<file path="src/rtl/match_sequencer_if.sv">
// rtl/match_sequencer_if.sv - serve/rally/score bundle between the sequencer and its rally datapath

interface match_sequencer_if;
  logic       new_game;
  logic       serve_ack;
  logic       point_a;
  logic       point_b;
  logic       serve_req;
  logic       server;
  logic       rally_active;
  logic [4:0] score_a;
  logic [4:0] score_b;
  logic       game_over;
  logic       winner;

  modport master (
    output new_game, serve_ack, point_a, point_b,
    input  serve_req, server, rally_active, score_a, score_b, game_over, winner
  );

  modport slave (
    input  new_game, serve_ack, point_a, point_b,
    output serve_req, server, rally_active, score_a, score_b, game_over, winner
  );
endinterface

</file>
<file path="src/rtl/match_sequencer.sv">
// rtl/match_sequencer.sv - game sequencer for serves, rallies, scoring and serve rotation (optional MATCH_SEQUENCER_DEUCE_EN)

module match_sequencer #(
  parameter int WIN_SCORE    = 11,
  parameter int SERVE_ROTATE = 2
) (
  input  logic              clk_in,
  input  logic              rst,
  match_sequencer_if.slave  bus
);

  localparam logic [2:0] S_IDLE  = 3'd0;
  localparam logic [2:0] S_SERVE = 3'd1;
  localparam logic [2:0] S_RALLY = 3'd2;
  localparam logic [2:0] S_SCORE = 3'd3;
  localparam logic [2:0] S_DONE  = 3'd4;

  localparam int         CW       = (SERVE_ROTATE > 1) ? $clog2(SERVE_ROTATE + 1) : 1;
  localparam logic [CW-1:0] ROT_LAST = CW'(SERVE_ROTATE - 1);
  localparam logic [4:0] WIN      = 5'(WIN_SCORE);
  localparam logic [4:0] SAT      = 5'd31;

  logic [2:0]    state_q, state_d;
  logic [4:0]    score_a_q, score_a_d;
  logic [4:0]    score_b_q, score_b_d;
  logic          server_q, server_d;
  logic [CW-1:0] cnt_q, cnt_d;
  logic          winner_q, winner_d;

  logic deuce;
  logic a_wins;
  logic b_wins;

`ifdef MATCH_SEQUENCER_DEUCE_EN
  localparam logic [4:0] WIN_M1 = 5'(WIN_SCORE - 1);
  // Deuce: both players one point from winning; a win then needs a two-point lead.
  assign deuce  = (score_a_q >= WIN_M1) && (score_b_q >= WIN_M1);
  assign a_wins = ((score_a_q >= WIN) && ({1'b0, score_a_q} >= ({1'b0, score_b_q} + 6'd2)))
                  || (score_a_q == SAT);
  assign b_wins = ((score_b_q >= WIN) && ({1'b0, score_b_q} >= ({1'b0, score_a_q} + 6'd2)))
                  || (score_b_q == SAT);
`else
  assign deuce  = 1'b0;
  assign a_wins = (score_a_q >= WIN) || (score_a_q == SAT);
  assign b_wins = (score_b_q >= WIN) || (score_b_q == SAT);
`endif

  // Next-state and score/serve bookkeeping; new_game overrides everything else.
  always_comb begin
    state_d   = state_q;
    score_a_d = score_a_q;
    score_b_d = score_b_q;
    server_d  = server_q;
    cnt_d     = cnt_q;
    winner_d  = winner_q;
    if (bus.new_game) begin
      state_d   = S_SERVE;
      score_a_d = '0;
      score_b_d = '0;
      server_d  = 1'b0;
      cnt_d     = '0;
      winner_d  = 1'b0;
    end else begin
      case (state_q)
        S_IDLE, S_DONE: ;
        S_SERVE: if (bus.serve_ack) state_d = S_RALLY;
        S_RALLY: begin
          if (bus.point_a && bus.point_b) begin
            state_d = S_SERVE;
          end else if (bus.point_a) begin
            state_d = S_SCORE;
            if (score_a_q != SAT) score_a_d = score_a_q + 5'd1;
          end else if (bus.point_b) begin
            state_d = S_SCORE;
            if (score_b_q != SAT) score_b_d = score_b_q + 5'd1;
          end
        end
        S_SCORE: begin
          if (a_wins || b_wins) begin
            state_d  = S_DONE;
            winner_d = (score_b_q > score_a_q);
          end else begin
            state_d = S_SERVE;
            if (deuce || (cnt_q == ROT_LAST)) begin
              server_d = ~server_q;
              cnt_d    = '0;
            end else begin
              cnt_d = cnt_q + CW'(1);
            end
          end
        end
        default: state_d = S_IDLE;
      endcase
    end
  end

  // State registers with asynchronous reset back to an idle, cleared game.
  always_ff @(posedge clk_in or posedge rst) begin
    if (rst) begin
      state_q   <= S_IDLE;
      score_a_q <= '0;
      score_b_q <= '0;
      server_q  <= 1'b0;
      cnt_q     <= '0;
      winner_q  <= 1'b0;
    end else begin
      state_q   <= state_d;
      score_a_q <= score_a_d;
      score_b_q <= score_b_d;
      server_q  <= server_d;
      cnt_q     <= cnt_d;
      winner_q  <= winner_d;
    end
  end

  assign bus.serve_req    = (state_q == S_SERVE);
  assign bus.rally_active = (state_q == S_RALLY);
  assign bus.game_over    = (state_q == S_DONE);
  assign bus.server       = server_q;
  assign bus.score_a      = score_a_q;
  assign bus.score_b      = score_b_q;
  assign bus.winner       = winner_q;

endmodule

</file>
<file path="src/flat_wrapper.sv">
// flat-port wrapper written by rule: the top's interface ports become plain ports
module match_sequencer_flat 
#(
  parameter int WIN_SCORE    = 11,
  parameter int SERVE_ROTATE = 2
)
  (clk_in, rst, bus_new_game, bus_serve_ack, bus_point_a, bus_point_b, bus_serve_req, bus_server, bus_rally_active, bus_score_a, bus_score_b, bus_game_over, bus_winner);
  match_sequencer_if bus_i ();
  input  logic clk_in;
  input  logic rst;
  input wire logic [$bits(bus_i.new_game)-1:0] bus_new_game;
  input wire logic [$bits(bus_i.serve_ack)-1:0] bus_serve_ack;
  input wire logic [$bits(bus_i.point_a)-1:0] bus_point_a;
  input wire logic [$bits(bus_i.point_b)-1:0] bus_point_b;
  output wire logic [$bits(bus_i.serve_req)-1:0] bus_serve_req;
  output wire logic [$bits(bus_i.server)-1:0] bus_server;
  output wire logic [$bits(bus_i.rally_active)-1:0] bus_rally_active;
  output wire logic [$bits(bus_i.score_a)-1:0] bus_score_a;
  output wire logic [$bits(bus_i.score_b)-1:0] bus_score_b;
  output wire logic [$bits(bus_i.game_over)-1:0] bus_game_over;
  output wire logic [$bits(bus_i.winner)-1:0] bus_winner;
  assign bus_i.new_game = bus_new_game;
  assign bus_i.serve_ack = bus_serve_ack;
  assign bus_i.point_a = bus_point_a;
  assign bus_i.point_b = bus_point_b;
  assign bus_serve_req = bus_i.serve_req;
  assign bus_server = bus_i.server;
  assign bus_rally_active = bus_i.rally_active;
  assign bus_score_a = bus_i.score_a;
  assign bus_score_b = bus_i.score_b;
  assign bus_game_over = bus_i.game_over;
  assign bus_winner = bus_i.winner;
  match_sequencer #(.WIN_SCORE(WIN_SCORE), .SERVE_ROTATE(SERVE_ROTATE)) u_core (.clk_in(clk_in), .rst(rst), .bus(bus_i));
endmodule
</file>
<file path="config.mk">
export PLATFORM = asap7
export DESIGN_NAME = match_sequencer_flat
export DESIGN_NICKNAME = d
export VERILOG_FILES = /design/src/rtl/match_sequencer_if.sv /design/src/rtl/match_sequencer.sv /design/src/flat_wrapper.sv
export SDC_FILE = /design/constraint.sdc
export NUM_CORES = 1
export LEC_CHECK = 0
export BUFFER_PORTS_ARGS = -buffer_cell BUFx2_ASAP7_75t_R
export CAP_MARGIN = 5
export CELL_PAD_IN_SITES_DETAIL_PLACEMENT = 2
export CELL_PAD_IN_SITES_GLOBAL_PLACEMENT = 2
export CORE_MARGIN = 2.5
export CORE_UTILIZATION = 33
export CORNER = WC
export CTS_CLUSTER_SIZE = 24
export DETAILED_ROUTE_END_ITERATION = 16
export GPL_ROUTABILITY_DRIVEN = 0
export PLACE_DENSITY_LB_ADDON = 0.1
export SYNTH_ARGS = -nofsm -noshare
export SYNTH_HDL_FRONTEND = slang
export SYNTH_SLANG_ARGS = --single-unit
</file>
<file path="constraint.sdc">
# times in ps, capacitances in fF
create_clock -name clk_in -period 390 [get_ports clk_in]
set_input_delay 58.5 -clock clk_in [delete_from_list [all_inputs] [get_ports clk_in]]
set_output_delay 58.5 -clock clk_in [all_outputs]
set_load 1 [all_outputs]
</file>
==> results of run 1 <==
-- worst max-delay path: stages, from the launching register on --
cell and delay, ps:
DFFASRHQNx1 131, INVx2 30, BUFx3 32, AND3x1 41, BUFx3 29
-- cells in the final DEF (no fill, tap or decap), types with 2 or more instances in the layout --
| cell type | n |
|---|---|
| OR3x1 | 5 |
| BUFx3 | 4 |
| AOI21x1 | 3 |
| NAND2x1 | 5 |
| AND2x2 | 7 |
| AO221x1 | 2 |
| INVx1 | 15 |
| BUFx2 | 42 |
| OA211x2 | 7 |
| OR4x1 | 4 |
| OA21x2 | 3 |
| AND4x1 | 2 |
| INVx2 | 7 |
| DFFASRHQNx1 | 17 |
| OR5x1 | 2 |
| AO21x1 | 7 |
| NOR2x1 | 2 |
| OAI21x1 | 3 |
| AND3x1 | 7 |
| XNOR2x2 | 3 |
| TIEHIx1 | 17 |
-- area by class of cell --
cell class	count	area (um2)	area share [%]
Clock buffer	4	0.292	1.39
Inverter	22	1.06	5.08
Multi-Input combinational cell	71	7.68	36.7
Sequential cell	17	6.44	30.8
Tap cell	50	1.46	6.96
Tie cell	17	0.744	3.55
Timing Repair Buffer	43	3.27	15.6
-- kinds of logic after synthesis --
logic type	after synthesis
simple gates	37
buf+inv	30
compound gates	29
flops	17
xor+xnor	4
fa+ha+maj	1
other cells	1
-- power breakdown --
part	internal (mW)	switching, mW	total (mW)	leakage (nW)
Clock	0.00812	0.0130	0.0211	3.77
Sequential	0.0244	0.00112	0.0256	31.9
Combinational	0.00799	0.00839	0.0166	222
-- how the worst max path moves through the flow --
stage	end	start	slack, ps
3_3_place_gp	u_core.bus.score_a[3]$_DFFE_PP0P_	u_core.state_q[1]$_DFFE_PP0P_	18
3_5_place_dp	u_core.bus.score_a[3]$_DFFE_PP0P_	u_core.state_q[1]$_DFFE_PP0P_	14
4_1_cts	bus_rally_active	u_core.state_q[1]$_DFFE_PP0P_	-1
6_report	bus_rally_active	u_core.state_q[1]$_DFFE_PP0P_	-0.5
5_1_grt	bus_rally_active	u_core.state_q[1]$_DFFE_PP0P_	-18
2_1_floorplan	u_core.bus.score_a[3]$_DFFE_PP0P_	u_core.state_q[2]$_DFFE_PP0P_	-3
-- metal layers --
layer,up-vias,GRT usage (%)
M2,708,7.03
M5,0,1.70
M3,40,7.35
M1,498,-
M7,-,0
M6,0,0
M4,19,1.83
-- what timing repair did --
| action | 4_1_cts | 5_1_grt |
|---|---|---|
| cloned | 0 | 0 |
| endpoints found under the setup margin | 2 | 7 |
| pin swaps | 0 | 1 |
| setup buffers | 4 | 3 |
| resized for setup | 2 | 2 |
-- registers in the layout, indices dropped and copies added, names as in the netlist --
name	count
u_core.bus.score_a	5
u_core.bus.score_b	5
u_core.state_q	3
u_core.cnt_q	2
u_core.bus.server	1
u_core.bus.winner	1
==> qor.txt, run 1 <==
outcome -> complete, but fails checks
violated checks -> setup timing
adder-cell share of the synthesized area -> 0.820%
fraction of layout cells with a size suffix above 1 -> 43.7%
Fin. Hold Viols -> 0
Die ar. -> 143 um2
min cycle time layout -> 390 ps
DR WL/cell -> 1.90 um
cells after synthesis -> 119
Post-synth ARST share -> 100%
clock buffer depth -> 2
final wirelength -> 426 um
antenna viol nets, final -> 0
DR top layer -> M5
core area -> 46.7 um2
CTS tree -> done
worst slew pin tran -> 236 ps
worst r2r path cells -> 6
clk sinks -> 17
Diodes inserted -> 0
final setup violation count -> 1
clk slew on worst S/H paths -> 47 ps
largest net degree at the start of global routing -> 18
first-pass GRT wire length -> 648 um
Pre-Repair DR Iteration Count -> 3
area post-placement -> 19.9 um2
CTS buffer count -> 3
Clk Tree Root Cell -> BUFx2
final core occ -> 44.9%
H-tree depth -> 1
post-route insts no fill -> 224
DP Cell Count -> 213
Post-DP HPWL -> 337 um
Initial Utilization -> 34.3%
fillcell total -> 317
worst skew pair latency -> 68 ps
top achievable clock speed -> 2.56 GHz
R2R setup slack -> 0.6 ps
WS Path Type -> flop to primary output
Setup WS post-layout -> -0.455 ps
Post-route DRC -> 0
worst rel slew slack -> 26.2%
Chip Height -> 12.0 um
Worst Hold Class -> primary input to flop
I/O Buffers -> 20
Hold Crit Start -> bus_new_game
All-Layer GR Usage -> 3.67%
pwr/cell area -> 3020 nW/um2
M3 wire length -> 211 um
area share of the largest cell type after synthesis -> 40.3%
max cap viols -> 0
maximum vdd drop -> 0.000827 V
via count -> 1265
num ports -> 21
Overall Power -> 0.0633 mW
reg-to-reg endpoint -> u_core.bus.score_b[2]$_DFFE_PP0P_
mapped cell area -> 16.0 um2
Max Slew Vio Count -> 0
Hold EP -> u_core.bus.score_a[4]$_DFFE_PP0P_
Simple-Gate Fraction of Synth Area -> 21.9%
Leakage -> 258 nW
Critical Path Fanout Max -> 6
WHS Path Cells -> 2
Netlist cell types -> 32
ys flop type -> DFFASRHQNx1
final instance area -> 21.0 um2
post-synth top area cell -> DFFASRHQNx1
xor/xnor cell area share of the yosys netlist -> 4.10%
count leader, synth -> DFFASRHQNx1
FF+latch count, synth -> 17
hold_ws -> 18.4 ps
Reg-to-Reg Start -> u_core.state_q[1]$_DFFE_PP0P_
unrepaired setup endpoints after global routing -> yes
Hold-fix buffers, CTS -> 0
final period utilization -> 100%
DRT iter0 DRCs -> 41
commonest cells in the netlist -> 17 x DFFASRHQNx1, 16 x INVx1
Compound-Gate Fraction of Synth Area -> 20.6%
combinational family with the most area after synthesis -> simple AND/OR/NAND/NOR gates
DR vias/cell -> 5.65
post-synthesis sequential area ratio -> 40.3%
vias in the first global route -> 1274
Synth Warn # -> 1
Nets -> 181
Syn Area/Cell -> 0.134 um2
crit start category -> flop
setup tns final -> -0.455 ps
synth top area cells -> DFFASRHQNx1 40%, OA211x2 5.1%, INVx1 4.4%
Arr. time, crit path -> 332 ps
CP Data Required Time -> 332 ps
M4 WL -> 31 um
dpl ws -> 13.9 ps
Die Wd -> 12.0 um
M2 Wirelength -> 159 um
Syn-to-layout area delta -> 31.0%
endpoint class of the critical path -> primary output
clock skew -> 5.72 ps
# rows -> 25
GRT Residual Overflow -> 0
No activity file was read; power rests on OpenSTA's default activity.
==> run 2: changes to the inputs <==
--- a/config.mk
+++ b/config.mk
@@ -10,12 +10,13 @@
 export CELL_PAD_IN_SITES_DETAIL_PLACEMENT = 2
 export CELL_PAD_IN_SITES_GLOBAL_PLACEMENT = 2
 export CORE_MARGIN = 2.5
-export CORE_UTILIZATION = 33
+export CORE_UTILIZATION = 39
 export CORNER = WC
 export CTS_CLUSTER_SIZE = 24
 export DETAILED_ROUTE_END_ITERATION = 16
 export GPL_ROUTABILITY_DRIVEN = 0
 export PLACE_DENSITY_LB_ADDON = 0.1
+export SLEW_MARGIN = 10
 export SYNTH_ARGS = -nofsm -noshare
 export SYNTH_HDL_FRONTEND = slang
 export SYNTH_SLANG_ARGS = --single-unit
==> constraint.sdc (replaced) <==
# times in ps, capacitances in fF
create_clock -name clk_in -period 498 [get_ports clk_in]
set_input_delay 74.7 -clock clk_in [delete_from_list [all_inputs] [get_ports clk_in]]
set_output_delay 74.7 -clock clk_in [all_outputs]
set_load 1 [all_outputs]
==> qor.txt, run 2 (same netlist as run 1, synthesis figures left out) <==
min cycle time layout -> 418 ps
Initial Utilization -> 42.6%
max cap viols -> 0
Hold-fix buffers, CTS -> 0
worst rel slew slack -> 28.2%
CP cell instances -> INVx1 -> AND3x1 -> BUFx2
All-Layer GR Usage -> 3.56%
# rows -> 22
DR WL/cell -> 1.94 um
area of the multi-input gates -> 7.58 um2
vias in the first global route -> 1169
CTS buffer count -> 3
Leakage -> 218 nW
DRT iter0 DRCs -> 47
family with the most delay on the worst path -> flip-flops
outcome -> completed
via count -> 1212
M2 Wirelength -> 149 um
Crit-path slowest cell -> DFFASRHQNx1
clk sinks -> 17
CP Buf/Inv Count -> 2
FF+latch area -> 6.44 um2
Pre-Repair DR Iteration Count -> 3
Critical Path Fanout Max -> 9
DR vias/cell -> 6.22
antenna viol nets, final -> 0
pwr/cell area -> 2720 nW/um2
GRT Residual Overflow -> 0
Diodes inserted -> 0
Post-DP HPWL -> 300 um
I/O Buffers -> 20
Chip Height -> 11.4 um
Die ar. -> 130 um2
Die Wd -> 11.4 um
unrepaired setup endpoints after global routing -> no
core area -> 37.5 um2
clk slew on worst S/H paths -> 50 ps
CP Data Required Time -> 423 ps
H-tree depth -> 1
final period utilization -> 83.9%
WS Path Type -> flop to primary output
most frequent cells in the layout -> 23 x BUFx2, 17 x DFFASRHQNx1, 17 x TIEHIx1, 16 x INVx1
Crit path largest cell delay -> 136 ps
first-pass GRT wire length -> 613 um
M3 wire length -> 177 um
maximum vdd drop -> 0.000934 V
CTS resizes -> 0
Worst Hold Class -> primary input to flop
worst skew pair latency -> 67 ps
Syn-to-layout area delta -> 18.7%
largest net degree at the start of global routing -> 18
final instance area -> 19.0 um2
setup tns final -> 0 ps
clock skew -> 5.90 ps
Max Slew Vio Count -> 0
area post-placement -> 18.6 um2
M4 WL -> 44 um
clock buffer depth -> 2
fillcell total -> 258
CTS tree -> done
Post-CTS Setup Inserts -> 0
Fin. Hold Viols -> 0
top achievable clock speed -> 2.39 GHz
fraction of layout cells with a size suffix above 1 -> 34.4%
final wirelength -> 378 um
DP Cell Count -> 191
final setup violation count -> 0
worst slew pin tran -> 230 ps
Nets -> 158
Clk Tree Root Cell -> BUFx2
num ports -> 21
most common cell after layout, fill and taps aside -> BUFx2
Post-route DRC -> 0
endpoint class of the critical path -> primary output
post-route insts no fill -> 195
crit start category -> flop
Arr. time, crit path -> 343 ps
## run 2: power by group
group | total [mW] | internal (mW) | switching [mW]
combinational | 0.00918 | 0.00383 | 0.00517
clock | 0.0218 | 0.0114 | 0.0104
sequential | 0.0206 | 0.0191 | 0.00147
## run 2: final timing paths
kind | start | to | slack (ps) | cells after the start
hold / removal | bus_new_game | u_core.bus.score_a[4]$_DFFE_PP0P_ | 35 | 2
min in group asynchronous | rst | u_core.bus.winner$_DFFE_PP0P_ | 59 | 2
max in group asynchronous | rst | u_core.bus.score_b[1]$_DFFE_PP0P_ | 391 | 2
setup reg to reg | u_core.state_q[1]$_DFFE_PP0P_ | u_core.bus.score_a[3]$_DFFE_PP0P_ | 81 | 5
hold reg to reg | u_core.cnt_q[1]$_DFFE_PP0P_ | u_core.cnt_q[1]$_DFFE_PP0P_ | 92 | 2
setup / recovery | u_core.state_q[1]$_DFFE_PP0P_ | bus_rally_active | 80 | 3
## run 2: layout make-up
| cell class | count | area share (%) |
|---|---|---|
| tap | 44 | 6.76 |
| tie | 17 | 3.92 |
| inverter | 22 | 5.53 |
| clock buffer | 4 | 2.23 |
| sequential | 17 | 33.9 |
| multi-input combinational | 71 | 39.9 |
| timing repair buffer | 20 | 7.68 |
## run 2: layer usage
metal | vias up | track usage [%] | part of all wire [%]
M2 | 676 | 8.06 | 39
M3 | 72 | 6.52 | 47
M5 | 0 | 0.854 | 1.9
M6 | 0 | 0 | 0
M4 | 12 | 1.88 | 12
M7 | - | 0 | 0
M1 | 452 | - | -
## run 2: metrics by stage
step / hold WS [ps] / total power, mW / utilization [%] / setup WS, ps
floorplan: 89.8 / 0.0291 / - / 95.0
global placement: 93.3 / 0.0303 / 49.5 / 91.9
detailed placement: 92.7 / 0.0304 / 49.5 / 90.4
CTS: 31.1 / 0.0522 / 50.6 / 78.3
global route: 31.3 / 0.0538 / 50.6 / 66.2
finish: 35.4 / 0.0516 / 50.6 / 80.2
==> run 3: changes to the inputs <==
--- a/config.mk
+++ b/config.mk
@@ -5,12 +5,13 @@
 export SDC_FILE = /design/constraint.sdc
 export NUM_CORES = 1
 export LEC_CHECK = 0
+export ABC_AREA = 1
 export BUFFER_PORTS_ARGS = -buffer_cell BUFx2_ASAP7_75t_R
 export CAP_MARGIN = 5
 export CELL_PAD_IN_SITES_DETAIL_PLACEMENT = 2
 export CELL_PAD_IN_SITES_GLOBAL_PLACEMENT = 2
 export CORE_MARGIN = 2.5
-export CORE_UTILIZATION = 39
+export CORE_UTILIZATION = 34
 export CORNER = WC
 export CTS_CLUSTER_SIZE = 24
 export DETAILED_ROUTE_END_ITERATION = 16
==> constraint.sdc (replaced) <==
# times in ps, capacitances in fF
create_clock -name clk_in -period 380 [get_ports clk_in]
set_input_delay 57 -clock clk_in [delete_from_list [all_inputs] [get_ports clk_in]]
set_output_delay 57 -clock clk_in [all_outputs]
set_load 1 [all_outputs]
==> qor.txt, run 3 <==
outcome -> completed
Critical Path Fanout Max -> 6
Flop pwr share -> 37.8%
ys flop type -> DFFASRHQNx1
worst skew pair latency -> 68 ps
post-synthesis sequential area ratio -> 32.1%
max cap viols -> 0
area of the multi-input gates -> 11.1 um2
count leader, synth -> INVx1
Die Wd -> 12.7 um
Sw Share -> 40.5%
first-pass GRT wire length -> 754 um
final period utilization -> 96.5%
synth top area cells -> DFFASRHQNx1 32%, NAND2x1 9.6%, OAI21x1 9.3%
All-Layer GR Usage -> 3.58%
DRT iter0 DRCs -> 19
DR WL/cell -> 1.71 um
pwr/cell area -> 3200 nW/um2
final wirelength -> 446 um
Fin. Hold Viols -> 0
largest net degree at the start of global routing -> 18
most common cell after layout, fill and taps aside -> BUFx2
maximum vdd drop -> 0.000720 V
area share of the largest cell type after synthesis -> 32.1%
most frequent cells in the layout -> 39 x BUFx2, 23 x INVx1, 22 x NAND2x1, 17 x DFFASRHQNx1, 17 x TIEHIx1
Power Internal -> 0.0461 mW
via count -> 1404
Arr. time, crit path -> 310 ps
Clk Tree Root Cell -> BUFx2
H-tree depth -> 1
I/O Buffers -> 20
fraction of layout cells with a size suffix above 1 -> 34.3%
Worst Hold Class -> primary input to asynchronous set/reset pin
vias in the first global route -> 1498
min cycle time layout -> 367 ps
Setup WS post-layout -> 13.3 ps
Max Slew Vio Count -> 0
CTS tree -> done
Die ar. -> 161 um2
WS Path Type -> flop to primary output
FF+latch area -> 6.44 um2
setup tns final -> 0 ps
clk sinks -> 17
Initial Utilization -> 36.1%
fillcell total -> 403
GRT Residual Overflow -> 0
post-synth top area cell -> DFFASRHQNx1
CP Data Required Time -> 323 ps
Comb power frac -> 34.1%
Leakage -> 278 nW
worst slew pin tran -> 230 ps
CTS buffer count -> 3
worst rel slew slack -> 28.0%
clock buffer depth -> 2
Syn-to-layout area delta -> 21.2%
Nets -> 214
dpl ws -> 20.8 ps
FF+latch count, synth -> 17
num ports -> 21
Diodes inserted -> 0
Pre-Repair DR Iteration Count -> 2
Synth Warn # -> 1
final setup violation count -> 0
clock share of power -> 28.0%
# rows -> 27
Post-synth ARST share -> 100%
DR vias/cell -> 5.38
top achievable clock speed -> 2.73 GHz
Chip Height -> 12.7 um
clk slew on worst S/H paths -> 51 ps
Post-DP HPWL -> 385 um
Sw Pwr -> 0.0315 mW
Netlist cell types -> 30
Post-route DRC -> 0
cells after synthesis -> 159
unrepaired setup endpoints after global routing -> yes
Syn Area/Cell -> 0.126 um2
commonest cells in the netlist -> 23 x INVx1, 22 x NAND2x1, 17 x DFFASRHQNx1
clock skew -> 7.25 ps
endpoint class of the critical path -> primary output
crit start category -> flop
core area -> 55.5 um2
antenna viol nets, final -> 0
mapped cell area -> 20.1 um2
run 3: cell count changes in the layout (fill, tap and decap cells not counted), sizes merged, moves of 7 or more:
cell   previous run  this run
INV              22        32
AOI21             3        12
OAI21             3        16
NOR2              2        16
OA211             7         0
NAND2             5        23
BUF              24        40
run 3: cell type report:
cell class / instances / area share, %
tie: 17 / 3.06
inverter: 32 / 6.47
multi-input combinational: 101 / 45.4
clock buffer: 4 / 1.20
timing repair buffer: 36 / 10.9
sequential: 17 / 26.5
tap: 54 / 6.47
run 3: layer usage:
layer	up-vias	wire length, um	GRT usage [%]
M1	569	-	-
M2	789	182	7.50
M3	36	235	7.78
M4	10	23	1.29
M5	0	4	0.573
M6	0	0	0
M7	-	0	0
run 3: critical path: stages (launching register included):
cell and delay, ps:
DFFASRHQNx1 106, INVx2 20, AND3x2 72, BUFx2 46
run 3: kinds of logic (layout without fill, tap and decap cells):
| family | after synthesis | count (layout) | synth area share, % |
|---|---|---|---|
| other | 1 | 17 | 0.218 |
| DFF | 17 | 17 | 32.1 |
| xor gates and xnor gates | 3 | 3 | 2.40 |
| and+or+nand+nor | 59 | 59 | 30.2 |
| adders and majority gates | 2 | 2 | 1.31 |
| buffers and inverters | 40 | 72 | 12.6 |
| AOI/OAI and AO/OA | 37 | 37 | 21.1 |
run 3: power groups by stage:
| stage | Combinational (mW) | Clock [mW] | Sequential, mW |
|---|---|---|---|
| final | 0.0266 | 0.0218 | 0.0295 |
| after global routing | 0.0287 | 0.0234 | 0.0297 |
| after CTS | 0.0269 | 0.0224 | 0.0295 |
| after detailed placement | 0.0260 | 0 | 0.0307 |
| after global placement | 0.0255 | 0 | 0.0306 |
| after floorplan | 0.0206 | 0 | 0.0307 |
run 3: worst paths after layout:
path,start,endpoint,slack [ps],cells after the start
worst max-delay path,u_core.state_q[1]$_DFFE_PP0P_,bus_rally_active,13,3
worst min-delay path,rst,u_core.bus.score_a[1]$_DFFE_PP0P_,39,2
worst max register to register,u_core.bus.score_b[0]$_DFFE_PP0P_,u_core.bus.server$_DFFE_PP0P_,18,6
worst min register to register,u_core.cnt_q[1]$_DFFE_PP0P_,u_core.cnt_q[1]$_DFFE_PP0P_,80,1
max in group asynchronous,rst,u_core.state_q[1]$_DFFE_PP0P_,289,2
min in group clk_in,bus_new_game,u_core.bus.score_b[4]$_DFFE_PP0P_,40,3
run 3: through the flow:
step	util, %	power, mW	cells	hold slack [ps]	cell area [um2]
2_1_floorplan	-	0.0514	175	74.0	20.8
4_1_cts	43.4	0.0788	258	40.3	24.1
3_3_place_gp	42.7	0.0560	253	80.0	23.7
3_5_place_dp	42.7	0.0566	253	82.6	23.7
5_1_grt	43.8	0.0818	261	42.7	24.3
6_report	43.8	0.0778	261	39.4	24.3
run 3: timing repair:
action                                  CTS  global route
gates resized for setup                   0             2
endpoints found under the setup margin    1             6
setup buffers                             1             3
hold buffers                              0             0
